**src/rtl/pc_pkg.sv**
```systemverilog
// Shared defaults and the next-PC source encoding for the program counter unit.
package pc_pkg;

  localparam int          DEF_ADDR_W    = 32;
  localparam logic [31:0] DEF_RESET_VEC = 32'h0000_0000;
  localparam logic [31:0] DEF_EXC_VEC   = 32'h0000_0080;
  localparam int          DEF_INC       = 4;
  localparam int          DEF_RAS_DEPTH = 4;

  typedef enum logic [2:0] {
    SRC_RST,
    SRC_EXC,
    SRC_HOLD,
    SRC_REDIR,
    SRC_PEND,
    SRC_RET,
    SRC_SEQ
  } pc_src_e;

endpackage

```
**src/rtl/pc_unit_if.sv**
```systemverilog
// Fetch-control bundle between the pipeline (master) and the PC unit (slave).
interface pc_unit_if
  import pc_pkg::*;
#(
  parameter int ADDR_W    = DEF_ADDR_W,
  parameter int RAS_DEPTH = DEF_RAS_DEPTH
);

  logic                           stall_i;
  logic                           keep_i;
  logic                           redir_valid_i;
  logic [ADDR_W-1:0]              redir_pc_i;
  logic                           exc_i;
  logic                           call_i;
  logic                           ret_i;
  logic [ADDR_W-1:0]              pc_o;
  logic                           pend_o;
  logic                           misalign_o;
  logic                           ras_underflow_o;
  logic [$clog2(RAS_DEPTH):0]     ras_cnt_o;

  modport master (
    output stall_i, keep_i, redir_valid_i, redir_pc_i, exc_i, call_i, ret_i,
    input  pc_o, pend_o, misalign_o, ras_underflow_o, ras_cnt_o
  );

  modport slave (
    input  stall_i, keep_i, redir_valid_i, redir_pc_i, exc_i, call_i, ret_i,
    output pc_o, pend_o, misalign_o, ras_underflow_o, ras_cnt_o
  );

endinterface

```
**src/rtl/pc_ras.sv**
```systemverilog
// Circular return-address stack; a push when full overwrites the oldest entry.
module pc_ras
  import pc_pkg::*;
#(
  parameter int W     = DEF_ADDR_W,
  parameter int DEPTH = DEF_RAS_DEPTH
) (
  input  logic                      clk_i,
  input  logic                      rst_i,
  input  logic                      push,
  input  logic                      pop,
  input  logic                      flush,
  input  logic [W-1:0]              push_data,
  output logic [W-1:0]              top,
  output logic [$clog2(DEPTH):0]    cnt,
  output logic                      empty,
  output logic                      full
);

  localparam int PTR_W = $clog2(DEPTH);
  localparam int CNT_W = PTR_W + 1;

  logic [PTR_W-1:0] ptr_reg, ptr_next;
  logic [CNT_W-1:0] cnt_reg, cnt_next;
  logic [PTR_W-1:0] top_idx;
  logic [PTR_W-1:0] wr_idx;
  logic             wr_en;
  logic [W-1:0]     mem [DEPTH];

  assign top_idx = ptr_reg - PTR_W'(1);
  assign empty   = (cnt_reg == '0);
  assign full    = (cnt_reg == CNT_W'(DEPTH));
  assign cnt     = cnt_reg;
  assign top     = mem[top_idx];

  always_comb begin
    ptr_next = ptr_reg;
    cnt_next = cnt_reg;
    wr_idx   = ptr_reg;
    wr_en    = 1'b0;
    if (flush) begin
      ptr_next = '0;
      cnt_next = '0;
    end else if (push && pop && !empty) begin
      // call+return in one fetch: replace the top in place
      wr_idx = top_idx;
      wr_en  = 1'b1;
    end else if (push) begin
      wr_en    = 1'b1;
      ptr_next = ptr_reg + PTR_W'(1);
      cnt_next = full ? cnt_reg : cnt_reg + CNT_W'(1);
    end else if (pop && !empty) begin
      ptr_next = top_idx;
      cnt_next = cnt_reg - CNT_W'(1);
    end
  end

  always_ff @(negedge clk_i) begin
    if (rst_i) begin
      ptr_reg <= '0;
      cnt_reg <= '0;
    end else begin
      ptr_reg <= ptr_next;
      cnt_reg <= cnt_next;
    end
  end

  for (genvar gi = 0; gi < DEPTH; gi++) begin : g_entry
    logic [W-1:0] entry_reg;
    always_ff @(negedge clk_i) begin
      if (wr_en && (wr_idx == PTR_W'(gi))) begin
        entry_reg <= push_data;
      end
    end
    assign mem[gi] = entry_reg;
  end

endmodule

```
**src/rtl/pc_unit.sv**
```systemverilog
// Program counter with buffered redirects, exception vectoring and a return-address stack.
module pc_unit
  import pc_pkg::*;
#(
  parameter int                ADDR_W    = DEF_ADDR_W,
  parameter logic [ADDR_W-1:0] RESET_VEC = ADDR_W'(DEF_RESET_VEC),
  parameter logic [ADDR_W-1:0] EXC_VEC   = ADDR_W'(DEF_EXC_VEC),
  parameter int                INC       = DEF_INC,
  parameter int                RAS_DEPTH = DEF_RAS_DEPTH
) (
  input logic      clk_i,
  input logic      rst_i,
  pc_unit_if.slave bus
);

  localparam logic [ADDR_W-1:0] ALIGN_MASK = ADDR_W'(INC - 1);

  pc_src_e           src;
  logic [ADDR_W-1:0] pc_reg, pc_next;
  logic              pend_reg, pend_next;
  logic [ADDR_W-1:0] pend_tgt_reg, pend_tgt_next;
  logic              misalign_reg, misalign_next;
  logic              underflow_reg, underflow_next;
  logic [ADDR_W-1:0] link_pc;
  logic [ADDR_W-1:0] redir_tgt;
  logic              redir_bad;
  logic              ras_push, ras_pop, ras_flush;
  logic [ADDR_W-1:0] ras_top;
  logic [$clog2(RAS_DEPTH):0] ras_cnt;
  logic              ras_empty, ras_full;

  assign link_pc   = pc_reg + ADDR_W'(INC);
  assign redir_tgt = bus.redir_valid_i ? bus.redir_pc_i : pend_tgt_reg;
  assign redir_bad = (redir_tgt & ALIGN_MASK) != '0;

  always_comb begin
    if (rst_i)                            src = SRC_RST;
    else if (bus.exc_i)                   src = SRC_EXC;
    else if (bus.stall_i || bus.keep_i)   src = SRC_HOLD;
    else if (bus.redir_valid_i)           src = SRC_REDIR;
    else if (pend_reg)                    src = SRC_PEND;
    else if (bus.ret_i)                   src = SRC_RET;
    else                                  src = SRC_SEQ;
  end

  always_comb begin
    pc_next        = pc_reg;
    pend_next      = pend_reg;
    pend_tgt_next  = pend_tgt_reg;
    misalign_next  = 1'b0;
    underflow_next = 1'b0;
    ras_pop        = 1'b0;
    ras_flush      = 1'b0;
    case (src)
      SRC_RST: begin
        pc_next       = RESET_VEC;
        pend_next     = 1'b0;
        pend_tgt_next = '0;
        ras_flush     = 1'b1;
      end
      SRC_EXC: begin
        pc_next   = EXC_VEC;
        pend_next = 1'b0;
        ras_flush = 1'b1;
      end
      SRC_HOLD: begin
        if (bus.redir_valid_i) begin
          pend_next     = 1'b1;
          pend_tgt_next = bus.redir_pc_i;
        end
      end
      SRC_REDIR, SRC_PEND: begin
        pend_next     = 1'b0;
        pc_next       = redir_bad ? EXC_VEC : redir_tgt;
        misalign_next = redir_bad;
      end
      SRC_RET: begin
        if (ras_empty) begin
          pc_next        = link_pc;
          underflow_next = 1'b1;
        end else begin
          pc_next = ras_top;
          ras_pop = 1'b1;
        end
      end
      default: pc_next = link_pc;
    endcase
  end

  // the link address is pushed whenever the fetch advances, whatever wins the mux
  assign ras_push = bus.call_i && (src inside {SRC_REDIR, SRC_PEND, SRC_RET, SRC_SEQ});

  always_ff @(negedge clk_i) begin
    if (rst_i) begin
      pc_reg        <= RESET_VEC;
      pend_reg      <= 1'b0;
      pend_tgt_reg  <= '0;
      misalign_reg  <= 1'b0;
      underflow_reg <= 1'b0;
    end else begin
      pc_reg        <= pc_next;
      pend_reg      <= pend_next;
      pend_tgt_reg  <= pend_tgt_next;
      misalign_reg  <= misalign_next;
      underflow_reg <= underflow_next;
    end
  end

  pc_ras #(.W(ADDR_W), .DEPTH(RAS_DEPTH)) u_ras (
    .clk_i     (clk_i),
    .rst_i     (rst_i),
    .push      (ras_push),
    .pop       (ras_pop),
    .flush     (ras_flush),
    .push_data (link_pc),
    .top       (ras_top),
    .cnt       (ras_cnt),
    .empty     (ras_empty),
    .full      (ras_full)
  );

  a_ras_sane: assert property (@(negedge clk_i) disable iff (rst_i) !(ras_full && ras_empty));

  assign bus.pc_o            = pc_reg;
  assign bus.pend_o          = pend_reg;
  assign bus.misalign_o      = misalign_reg;
  assign bus.ras_underflow_o = underflow_reg;
  assign bus.ras_cnt_o       = ras_cnt;

endmodule
```
**src/flat_wrapper.sv**
```systemverilog
// flat-port wrapper written by rule: the top's interface ports become plain ports
module pc_unit_flat import pc_pkg::*;
#(
  parameter int                ADDR_W    = DEF_ADDR_W,
  parameter logic [ADDR_W-1:0] RESET_VEC = ADDR_W'(DEF_RESET_VEC),
  parameter logic [ADDR_W-1:0] EXC_VEC   = ADDR_W'(DEF_EXC_VEC),
  parameter int                INC       = DEF_INC,
  parameter int                RAS_DEPTH = DEF_RAS_DEPTH
)
  (clk_i, rst_i, bus_stall_i, bus_keep_i, bus_redir_valid_i, bus_redir_pc_i, bus_exc_i, bus_call_i, bus_ret_i, bus_pc_o, bus_pend_o, bus_misalign_o, bus_ras_underflow_o, bus_ras_cnt_o);
  pc_unit_if #(.ADDR_W(ADDR_W), .RAS_DEPTH(RAS_DEPTH)) bus_i ();
  input logic clk_i;
  input logic rst_i;
  input wire logic [$bits(bus_i.stall_i)-1:0] bus_stall_i;
  input wire logic [$bits(bus_i.keep_i)-1:0] bus_keep_i;
  input wire logic [$bits(bus_i.redir_valid_i)-1:0] bus_redir_valid_i;
  input wire logic [$bits(bus_i.redir_pc_i)-1:0] bus_redir_pc_i;
  input wire logic [$bits(bus_i.exc_i)-1:0] bus_exc_i;
  input wire logic [$bits(bus_i.call_i)-1:0] bus_call_i;
  input wire logic [$bits(bus_i.ret_i)-1:0] bus_ret_i;
  output wire logic [$bits(bus_i.pc_o)-1:0] bus_pc_o;
  output wire logic [$bits(bus_i.pend_o)-1:0] bus_pend_o;
  output wire logic [$bits(bus_i.misalign_o)-1:0] bus_misalign_o;
  output wire logic [$bits(bus_i.ras_underflow_o)-1:0] bus_ras_underflow_o;
  output wire logic [$bits(bus_i.ras_cnt_o)-1:0] bus_ras_cnt_o;
  assign bus_i.stall_i = bus_stall_i;
  assign bus_i.keep_i = bus_keep_i;
  assign bus_i.redir_valid_i = bus_redir_valid_i;
  assign bus_i.redir_pc_i = bus_redir_pc_i;
  assign bus_i.exc_i = bus_exc_i;
  assign bus_i.call_i = bus_call_i;
  assign bus_i.ret_i = bus_ret_i;
  assign bus_pc_o = bus_i.pc_o;
  assign bus_pend_o = bus_i.pend_o;
  assign bus_misalign_o = bus_i.misalign_o;
  assign bus_ras_underflow_o = bus_i.ras_underflow_o;
  assign bus_ras_cnt_o = bus_i.ras_cnt_o;
  pc_unit #(.ADDR_W(ADDR_W), .RESET_VEC(RESET_VEC), .EXC_VEC(EXC_VEC), .INC(INC), .RAS_DEPTH(RAS_DEPTH)) u_core (.clk_i(clk_i), .rst_i(rst_i), .bus(bus_i));
endmodule
```
**config.mk**
```make
export PLATFORM = ihp-sg13g2
export DESIGN_NAME = pc_unit_flat
export DESIGN_NICKNAME = d
export VERILOG_FILES = /design/src/rtl/pc_pkg.sv /design/src/rtl/pc_unit_if.sv /design/src/rtl/pc_ras.sv /design/src/rtl/pc_unit.sv /design/src/flat_wrapper.sv
export SDC_FILE = /design/constraint.sdc
export NUM_CORES = 1
export LEC_CHECK = 0
export BUFFER_PORTS_ARGS = -buffer_cell sg13g2_buf_4
export CORE_MARGIN = 35
export CORE_UTILIZATION = 35
export DETAILED_ROUTE_END_ITERATION = 6
export GPL_ROUTABILITY_DRIVEN = 0
export SLEW_MARGIN = 20
export SYNTH_ARGS = -nofsm -noshare
export SYNTH_HDL_FRONTEND = slang
export SYNTH_SLANG_ARGS = --single-unit
```
**constraint.sdc**
```tcl
create_clock -name clk_i -period 4.6 [get_ports clk_i]
set_clock_uncertainty 0.2 [all_clocks]
set_input_delay 0.92 -clock clk_i [delete_from_list [all_inputs] [get_ports clk_i]]
set_output_delay 0.92 -clock clk_i [all_outputs]
set_load 0.03 [all_outputs]
```
Word level (Yosys, flattened, before mapping)
Cells that the tools add are included.
Storage, ports and cells
  word-level logic and storage cells: 90
  memories: 0
  RAM bits: 0
  ROM bits: 0
  latch bits: 0
  bits of input ports: 40
  register bits after elaboration: 200
  output and inout port bits: 38
Operators by class
  add/sub/neg operators: 5
  eq/ne operators: 12
  reductions and logical operators: 27
  bitwise operators: 4
  muxes and demuxes: 30
  shift operators: 0
  multipliers: 0
  order comparisons: 1
  div/mod/pow operators: 0
Operators with widths (number)
  2-to-1 mux 32 bit: 5
  case mux 32 bit (5 select lines): 1
  binary-select mux 32 bit (select 2 bit): 1
  case mux 32 bit (2 select lines): 1
  adder 32 x 3 -> 32 bit, second input constant: 1
  nonzero test 32 bit: 1
  2-to-1 mux 3 bit: 8
  == test 3 bit, second input constant: 4
  2-to-1 mux 2 bit: 5
  OR reduction 2 bit: 5
  logical AND 1 bit: 8
  2-to-1 mux 1 bit: 8
  == test 3 x 2 -> 1 bit, second input constant: 2
  logical NOT 3 bit: 2
  nonzero test 2 bit: 3
  == test 2 bit, second input constant: 2
  inequality test 2 bit, second input constant: 2
  AND reduction 2 bit: 2
  nonzero test 4 bit: 1
  OR reduction 4 bit: 1
  adder 3 x 1 -> 3 bit, second input constant: 1
  == test 3 x 1 -> 1 bit, second input constant: 1
  greater-or-equal comparator 3 bit, second input constant: 1
  NOT 1 bit: 3
  10 further kinds: 10

Logic depth before layout (Yosys ltp)
Gate-level depths: netlist (run 1).
  word-level depth: 15
  depth in mapped cells: 10
  mapped depth without buffers: 6

By module
From an unflattened synthesis (run 1), not the netlist that was laid out.
Second synthesis, totals
  cell total of the unflattened synthesis: 938
  area total of the unflattened synthesis: 19121.4 um^2
By module, submodules not included
  pc_ras: area an instance 11271.1 um^2, instances 1, cells an instance 398, sequential area each 6515.5 um^2
  pc_unit: area an instance 7850.3 um^2, instances 1, cells an instance 540, sequential area each 3282.2 um^2

==> impl_metrics.tcl, run 1 <==
set metrics [dict create \
    status "finished with violations" \
    violations "max-fanout violations" \
    tightest_slew_ns 0.529 \
    crit_chain "buf_4 -> nor4_2 -> nand4_1 -> xnor2_1 -> nand3b_1 -> buf_4 -> buf_1 -> o21ai_1" \
    numCtsBuffers 49 \
    sw_frac_of_total 0.200 \
    setup_ws_ns 0.223 \
    grt_usage 0.0600 \
    dp.cells 1260 \
    grt_pass1_vias 8655 \
    hold_class "register to register" \
    worst_setup_path_start_kind "input port" \
    antenna_found_initial 0 \
    finalHoldViolations 0 \
    cp_top_family "simple AND/OR/NAND/NOR gates" \
    cts-resized-gates 0 \
    synthTopCellsByArea "dfrbpq_1, mux2_1, mux4_1" \
    synthSimpleGateAreaFrac 0.122 \
    worstSetupEndpointType "register" \
    crit_required_ns 2.35 \
    dieArea_mm2 0.0894 \
    power.leakage_nw 1800 \
    diodes 0 \
    wl_metal3_um 17000 \
    drtIter0Drc 473 \
    fp.dieW_um 299 \
    powerDensity_mw_per_mm2 187 \
    postSynthAreaPerCell_um2 19.6 \
    drv_fanout 1 \
    fin_util 0.480 \
    dp_hpwl_um 31000 \
    cpMostUsedCell "buf_4" \
    combPwrFrac 0.039 \
    cap_violations 0 \
    clkPwrFrac 0.430 \
    fill_cells 2929 \
    largest_reg_flops 128 \
    synth-xor-area-share 0.0261 \
    slowest_stage "nor4_2" \
    ant_nets 0 \
    layout-drive-gt1-share 0.122 \
    cts_setup_buffers 0 \
    synthCells 937 \
    synth_top_area_share 0.534 \
    start_util 0.360 \
    cts.sinks 200 \
    slew-limit-headroom 0.789 \
    hp-start "u_core.u_ras.g_entry[0].entry_reg[2]" \
    p_seq_frac 0.531 \
    num_vias 8485 \
    port_buffers 77 \
    path_buf_inv 3 \
    cp_slowest_stage_delay_ns 0.21 \
    ios 78 \
    hold_buffers 0 \
    cts_root_buf "buf_8" \
    crit_fanout 7 \
    tns_ns 0 \
    finalSetupViolations 0 \
    synth-compound-area-share 0.109 \
    cp-startpoint "bus_exc_i" \
    wl_metal2_um 22900 \
    yosys.area.top_type "dfrbpq_1" \
    syn-cell-area_mm2 0.0183 \
    clock_path_buffers 3 \
    dpl_worst_slack_ns -0.155 \
    wl_per_cell_um 27.2 \
    synth_warnings 1 \
    synth_ff_type "dfrbpq_1" \
    num_tap_cells 0 \
    rsz0062_at_grt "false" \
    rows 59 \
    intPower_mw 3.66 \
    grt_pass1_wl_um 62300 \
    synth_comb_area_leader "multiplexers" \
    ir_drop_mv 1.88 \
    ys_seq_elements 200 \
    areaGrowthSynthToFinish_pct 33.3 \
    grt_start_max_net_pins 17 \
    synth-seq-area-share 0.534 \
    fin_cells 1516 \
    path_clk_slew_ns 0.03 \
    synthMuxAreaShare 0.159 \
    dieHeight_um 299 \
    final_nets 1550 \
    htree_levels 5 \
    core_area_mm2 0.0510 \
    p_switching_mw 0.915 \
    critPathArrivalTime_ns 2.13 \
    clock_latency_ns 0.40 \
    cts_tree "built" \
    dr_wl_metal4_um 1200 \
    grt.overflow.total 0 \
    drc 0 \
    drv_slew 0 \
    r2r-start "u_core.bus.pc_o[3]" \
    avgViaCountPerCell 5.60 \
    wl_um 41200 \
    drt_first_pass_iters 5 \
    yosysUniqueCellTypes 33 \
    path_class "input port to register" \
]
## cell type report
cell class                 count  area [um^2]  area share
multi-input combinational    620         7640       0.312
tie                          200         1450      0.0594
timing repair buffer         212         2780       0.114
clock inverter               208         1130      0.0463
sequential                   200         9800       0.401
clock buffer                  49         1500      0.0615
inverter                      27          147     0.00601
## kinds of logic after synthesis
family,count (synthesis)
mux,126
xor+xnor,33
simple gates,266
other cells,1
flops,200
buf+inv,116
compound gates,195
## layout by cell type (no fill, tap or decap), types with 4 or more instances in the layout
master | Yosys | routed
nand2_1 | 101 | 101
a21o_1 | 11 | 11
mux4_1 | 32 | 32
nand4_1 | 13 | 13
tiehi | 1 | 200
buf_2 | 25 | 14
nor3_1 | 13 | 13
nand3_1 | 20 | 20
or3_1 | 4 | 4
buf_16 | 0 | 20
and2_1 | 9 | 9
o21ai_1 | 40 | 40
nand3b_1 | 5 | 5
nor4_1 | 7 | 7
xor2_1 | 8 | 8
or2_1 | 5 | 5
dfrbpq_1 | 200 | 200
buf_8 | 2 | 60
nand2b_1 | 8 | 8
mux2_1 | 94 | 94
inv_1 | 28 | 235
nor2_1 | 70 | 69
buf_4 | 5 | 86
a22oi_1 | 14 | 14
a221oi_1 | 30 | 30
a21oi_1 | 100 | 99
xnor2_1 | 25 | 25
buf_1 | 56 | 81
## power by group through the flow
stage	logic [mW]	registers (mW)	clock network, mW
2_1_floorplan	0.0964	2.45	0.186
4_1_cts	0.175	2.43	1.97
5_1_grt	0.195	2.43	2.13
3_3_place_gp	0.173	2.45	0.186
3_5_place_dp	0.173	2.45	0.186
6_report	0.177	2.43	1.97
## through the flow
step | hold WS, ns | power, mW | area, um^2
detailed placement | 0.0794 | 2.81 | 21800
global route | 0.101 | 4.76 | 24500
global placement | 0.0711 | 2.81 | 21800
floorplan | 0.0618 | 2.73 | 20000
CTS | 0.0881 | 4.57 | 24500
finish | 0.0868 | 4.58 | 24500
## worst reg2reg max path, stage delays in order (launching register included)
cell      delay, ns
dfrbpq_1       0.27
nand4_1        0.33
or4_1          0.36
buf_1          0.19
nor3_1         0.27
nand2_1        0.16
xor2_1         0.22
a21oi_1        0.11
## final timing paths
check | slack [ns] | cells past startpoint | endpoint
worst max-delay path | 0.22 | 8 | u_core.u_ras.g_entry[0].entry_reg[4]
worst min-delay path | 0.09 | 2 | u_core.u_ras.g_entry[0].entry_reg[2]
worst max register to register | 2.36 | 7 | u_core.u_ras.g_entry[1].entry_reg[21]
worst min register to register | 0.09 | 2 | u_core.u_ras.g_entry[0].entry_reg[2]
## Yosys cell counts, drive strengths merged (13+ instances only)
cell type / count
a221oi: 30
buf: 88
dfrbpq: 200
a22oi: 14
a21oi: 100
mux4: 32
nand2: 101
nand4: 13
mux2: 94
nand3: 20
inv: 28
xnor2: 25
nor3: 14
nor2: 70
o21ai: 40
## routing by layer
| metal | GRT usage | up-vias | share of wire |
|---|---|---|---|
| Metal1 | - | 4473 | - |
| Metal2 | 0.154 | 3808 | 0.56 |
| Metal3 | 0.0909 | 198 | 0.41 |
| Metal4 | 0.00151 | 6 | 0.029 |
| Metal5 | 0 | - | 0.0018 |
Power figures use the tool's default switching activity.
==> run 2: changes to the inputs <==
==> constraint.sdc (replaced) <==
create_clock -name clk_i -period 4.6 [get_ports clk_i]
set_clock_uncertainty 0.2 [all_clocks]
set_input_delay 0.23 -clock clk_i [delete_from_list [all_inputs] [get_ports clk_i]]
set_output_delay 0.23 -clock clk_i [all_outputs]
set_load 0.03 [all_outputs]
==> run 2 against run 1 <==
Against the previous run:
- combinational power fell by 7%
- largest power group unchanged
- critical path depth increased by 1
- the flow still finishes with violations (max-fanout violations)
- clock-buffer cell count unchanged
- highest routed layer is now Metal4
- critical path type unchanged
- final area fell by 3.5%
==> impl_metrics.tcl, run 2 (synthesized netlist as in run 1, its figures left out) <==
set metrics [dict create \
    clock_path_buffers 3 \
    wl_per_cell_um 27.4 \
    wl_um 40600 \
    cts.sinks 200 \
    dieArea_mm2 0.0894 \
    ios 78 \
    drt_first_pass_iters 4 \
    power.leakage_nw 1830 \
    hold_buffers 0 \
    worst_setup_path_start_kind "input port" \
    cp_slowest_stage_delay_ns 0.25 \
    dieHeight_um 299 \
    grt_pass1_vias 8462 \
    final_nets 1516 \
    final_common_cell "inv_1" \
    antenna_found_initial 0 \
    placed_cell_area_mm2 0.0210 \
    slowest_stage "nand4_1" \
    clock_latency_ns 0.40 \
    num_tap_cells 0 \
    powerDensity_mw_per_mm2 193 \
    slew-limit-headroom 0.775 \
    cts_tree "built" \
    crit_required_ns 2.34 \
    tns_ns 0 \
    ant_nets 0 \
    areaGrowthSynthToFinish_pct 28.7 \
    crit_fanout 8 \
    num_vias 8316 \
    path_clk_slew_ns 0.03 \
    total_power_mw 4.56 \
    cts_root_buf "buf_8" \
    start_util 0.360 \
    worstSetupEndpointType "register" \
    layout-drive-gt1-share 0.0958 \
    cts-resized-gates 0 \
    cp_top_family "simple AND/OR/NAND/NOR gates" \
    violations "max-fanout violations" \
    htree_levels 5 \
    rows 59 \
    critPathArrivalTime_ns 1.70 \
    cpMostUsedCell "buf_1" \
    final_area_mm2 0.0236 \
    numCtsBuffers 49 \
    hold_class "register to register" \
    path_class "input port to register" \
    final_cell_mix "inv_1, dfrbpq_1, tiehi" \
    avgViaCountPerCell 5.61 \
    dp_hpwl_um 30600 \
    largest_reg_flops 128 \
    crit_chain "buf_4 -> nor4_2 -> nand4_1 -> xnor2_1 -> nand3b_1 -> buf_1 -> buf_1 -> nand2_1 -> o21ai_1" \
    drv_fanout 1 \
    finalHoldViolations 0 \
    drc 0 \
    path_buf_inv 3 \
    tightest_slew_ns 0.564 \
    grt.overflow.total 0 \
    ir_drop_mv 3.61 \
    finalSetupViolations 0 \
    cap_violations 0 \
    core_area_mm2 0.0510 \
    fp.dieW_um 299 \
    rsz0062_at_grt "false" \
    grt_pass1_wl_um 61500 \
    status "finished with violations" \
    drv_slew 0 \
    port_buffers 77 \
    diodes 0 \
    grt_usage 0.0593 \
    drtIter0Drc 407 \
    grt_start_max_net_pins 17 \
    cts_setup_buffers 0 \
]
## run 2: cell types whose count changed in the layout (fill, tap and decap cells not counted), sizes merged
cell / delta
buf: -34
## run 2: worst register-to-register path, stage delays in order (launching register included)
cell	delay [ns]
dfrbpq_1	0.27
nand4_1	0.27
or4_1	0.33
buf_1	0.18
nor4_2	0.32
xnor2_1	0.32
nand2_1	0.11
a221oi_1	0.15
## run 2: power breakdown
group / switching (mW) / internal, mW
sequential: 0.0191 / 2.41
clock: 0.787 / 1.18
combinational: 0.101 / 0.0635
## run 2: routing by layer
layer	wire, um	GRT usage
Metal4	1640	0.00189
Metal3	16800	0.0888
Metal5	0	0
Metal2	22200	0.153
## run 2: final cells by class
cell class | count | area [um^2]
Fill cell | 2993 | 27400
Multi-Input combinational cell | 620 | 7630
Sequential cell | 200 | 9800
Inverter | 27 | 147
Timing Repair Buffer | 178 | 1940
Clock buffer | 49 | 1500
Clock inverter | 208 | 1130
Tie cell | 200 | 1450
## run 2: path summary, 6_finish.rpt
check	start	end	slack [ns]	cells past startpoint
worst max-delay path	rst_i	u_core.u_ras.g_entry[0].entry_reg[5]	0.65	9
worst min-delay path	u_core.u_ras.g_entry[0].entry_reg[20]	u_core.u_ras.g_entry[0].entry_reg[20]	0.08	2
worst max register to register	u_core.bus.pc_o[3]	u_core.bus.pc_o[27]	2.31	7
worst min register to register	u_core.u_ras.g_entry[0].entry_reg[20]	u_core.u_ras.g_entry[0].entry_reg[20]	0.08	2
## run 2: stage by stage
step                instances  hold slack [ns]  setup slack [ns]  utilization
floorplan                1136           0.0623             0.530            -
global placement         1226           0.0723             0.295        0.412
detailed placement       1226           0.0754             0.277        0.412
CTS                      1482           0.0827             0.677        0.463
global route             1482            0.101             0.531        0.463
finish                   1482           0.0799             0.647        0.463
==> run 3: changes to the inputs <==
- ABC_CLOCK_PERIOD_IN_PS: not set -> 4600
- REMOVE_ABC_BUFFERS: not set -> 1
==> run 3 against run 2 <==
Against the previous run:
- the flow still finishes with violations (max-fanout violations)
- flip-flop and latch count did not move
- worst setup slack got worse by 0.027 ns
- worst hold slack better by 0.0059 ns
- register-to-register slack gained 0.05 ns
- die area unchanged
- sequential share of layout area rose by 0.12 points
- core utilization is 0.13 points lower
- clock power about the same
- first-iteration DRC count rose by 5.4%
- non-clock buffer count decreased by 4
- power about the same
- final area is 0.28% lower
- critical path type unchanged
==> impl_metrics.tcl, run 3 (synthesized netlist as in run 1, its figures left out) <==
set metrics [dict create \
    dp_hpwl_um 30100 \
    sw_frac_of_total 0.199 \
    fp.dieW_um 299 \
    cts.sinks 200 \
    areaGrowthSynthToFinish_pct 28.3 \
    violations "max-fanout violations" \
    cpMostUsedCell "buf_1" \
    tightest_slew_ns 0.718 \
    start_util 0.360 \
    placed_cell_area_mm2 0.0209 \
    slowest_stage "nand4_1" \
    final-seq-area_mm2 0.00980 \
    grt_usage 0.0576 \
    layout-drive-gt1-share 0.0995 \
    finalSetupViolations 0 \
    combPwrFrac 0.036 \
    slew-limit-headroom 0.714 \
    num_tap_cells 0 \
    diodes 0 \
    fill_cells 3028 \
    grt.overflow.total 0 \
    hold_buffers 0 \
    avgViaCountPerCell 5.58 \
    cp_slowest_stage_delay_ns 0.29 \
    final_cell_mix "inv_1, dfrbpq_1, tiehi" \
    drt_first_pass_iters 4 \
    wl_per_cell_um 26.8 \
    rows 59 \
    power.leakage_nw 1830 \
    critPathArrivalTime_ns 1.75 \
    drtIter0Drc 429 \
    drv_fanout 1 \
    p_seq_frac 0.533 \
    final_nets 1512 \
    drv_slew 0 \
    hold_class "register to register" \
    wl_um 39600 \
    numCtsBuffers 49 \
    ios 78 \
    num_vias 8244 \
    core_area_mm2 0.0510 \
    antenna_found_initial 0 \
    p_switching_mw 0.906 \
    worst_setup_path_start_kind "input port" \
    largest_reg_flops 128 \
    rsz0062_at_grt "false" \
    cts-resized-gates 0 \
    status "finished with violations" \
    cts_setup_buffers 0 \
    dieHeight_um 299 \
    grt_pass1_wl_um 60100 \
    clock_path_buffers 3 \
    path_class "input port to register" \
    powerDensity_mw_per_mm2 194 \
    cts_root_buf "buf_8" \
    intPower_mw 3.65 \
    dieArea_mm2 0.0894 \
    final_area_mm2 0.0235 \
    crit_chain "buf_4 -> nor2_1 -> nand4_1 -> xnor2_1 -> nor3_2 -> buf_1 -> buf_1 -> mux2_1" \
    grt_pass1_vias 8418 \
    worstSetupEndpointType "register" \
    dpl_worst_slack_ns 0.261 \
    multiInputGateArea_mm2 0.00763 \
    clock_latency_ns 0.40 \
    ir_drop_mv 4.88 \
    path_clk_slew_ns 0.02 \
    clkPwrFrac 0.431 \
    cts_tree "built" \
    grt_start_max_net_pins 17 \
    final_common_cell "inv_1" \
    finalHoldViolations 0 \
    port_buffers 77 \
    tns_ns 0 \
    drc 0 \
    setup_ws_ns 0.620 \
    cap_violations 0 \
    dp.cells 1222 \
    crit_required_ns 2.37 \
    fin_cells 1478 \
    ant_nets 0 \
    htree_levels 5 \
    fin_util 0.462 \
    crit_fanout 8 \
]
run 3: stage by stage:
step | hold WS [ns] | power [mW]
4_1_cts | 0.0848 | 4.56
3_3_place_gp | 0.0731 | 2.79
2_1_floorplan | 0.0623 | 2.71
3_5_place_dp | 0.0780 | 2.79
6_report | 0.0858 | 4.56
5_1_grt | 0.0924 | 4.73
run 3: final cells by class:
class,instances,share of cell area
repair buffers,174,0.0795
tie cells,200,0.0617
clock buffers,49,0.0639
multi-input cells,620,0.324
clock inverters,208,0.0481
flip-flops and latches,200,0.416
inverters,27,0.00624
run 3: final timing paths:
| path | from | to | slack, ns | cells past startpoint |
|---|---|---|---|---|
| worst max register to register | u_core.bus.pc_o[3] | u_core.bus.pc_o[16] | 2.36 | 6 |
| worst min register to register | u_core.u_ras.g_entry[0].entry_reg[5] | u_core.u_ras.g_entry[0].entry_reg[5] | 0.09 | 2 |
| worst max-delay path | bus_redir_valid_i | u_core.u_ras.g_entry[2].entry_reg[1] | 0.62 | 8 |
| worst min-delay path | u_core.u_ras.g_entry[0].entry_reg[5] | u_core.u_ras.g_entry[0].entry_reg[5] | 0.09 | 2 |
run 3: critical path: cells and delay by family:
| kind | cells | cell delay [ns] |
|---|---|---|
| and+or+nand+nor | 3 | 0.60 |
| buffers and inverters | 3 | 0.50 |
| xor gates and xnor gates | 1 | 0.21 |
| muxes | 1 | 0.20 |
run 3: layer usage:
layer | up-vias | share of wire | track usage | routed length (um)
Metal5 | - | 0 | 0 | 0
Metal4 | 0 | 0.022 | 0.00184 | 884
Metal3 | 137 | 0.46 | 0.0966 | 18100
Metal2 | 3712 | 0.52 | 0.136 | 20600
Metal1 | 4395 | - | - | -
run 3: power by group through the flow:
stage / clock network, mW / logic [mW] / registers [mW]
3_5_place_dp: 0.186 / 0.161 / 2.45
4_1_cts: 1.97 / 0.162 / 2.43
2_1_floorplan: 0.186 / 0.0792 / 2.45
5_1_grt: 2.12 / 0.182 / 2.43
6_report: 1.96 / 0.163 / 2.43
3_3_place_gp: 0.186 / 0.159 / 2.45
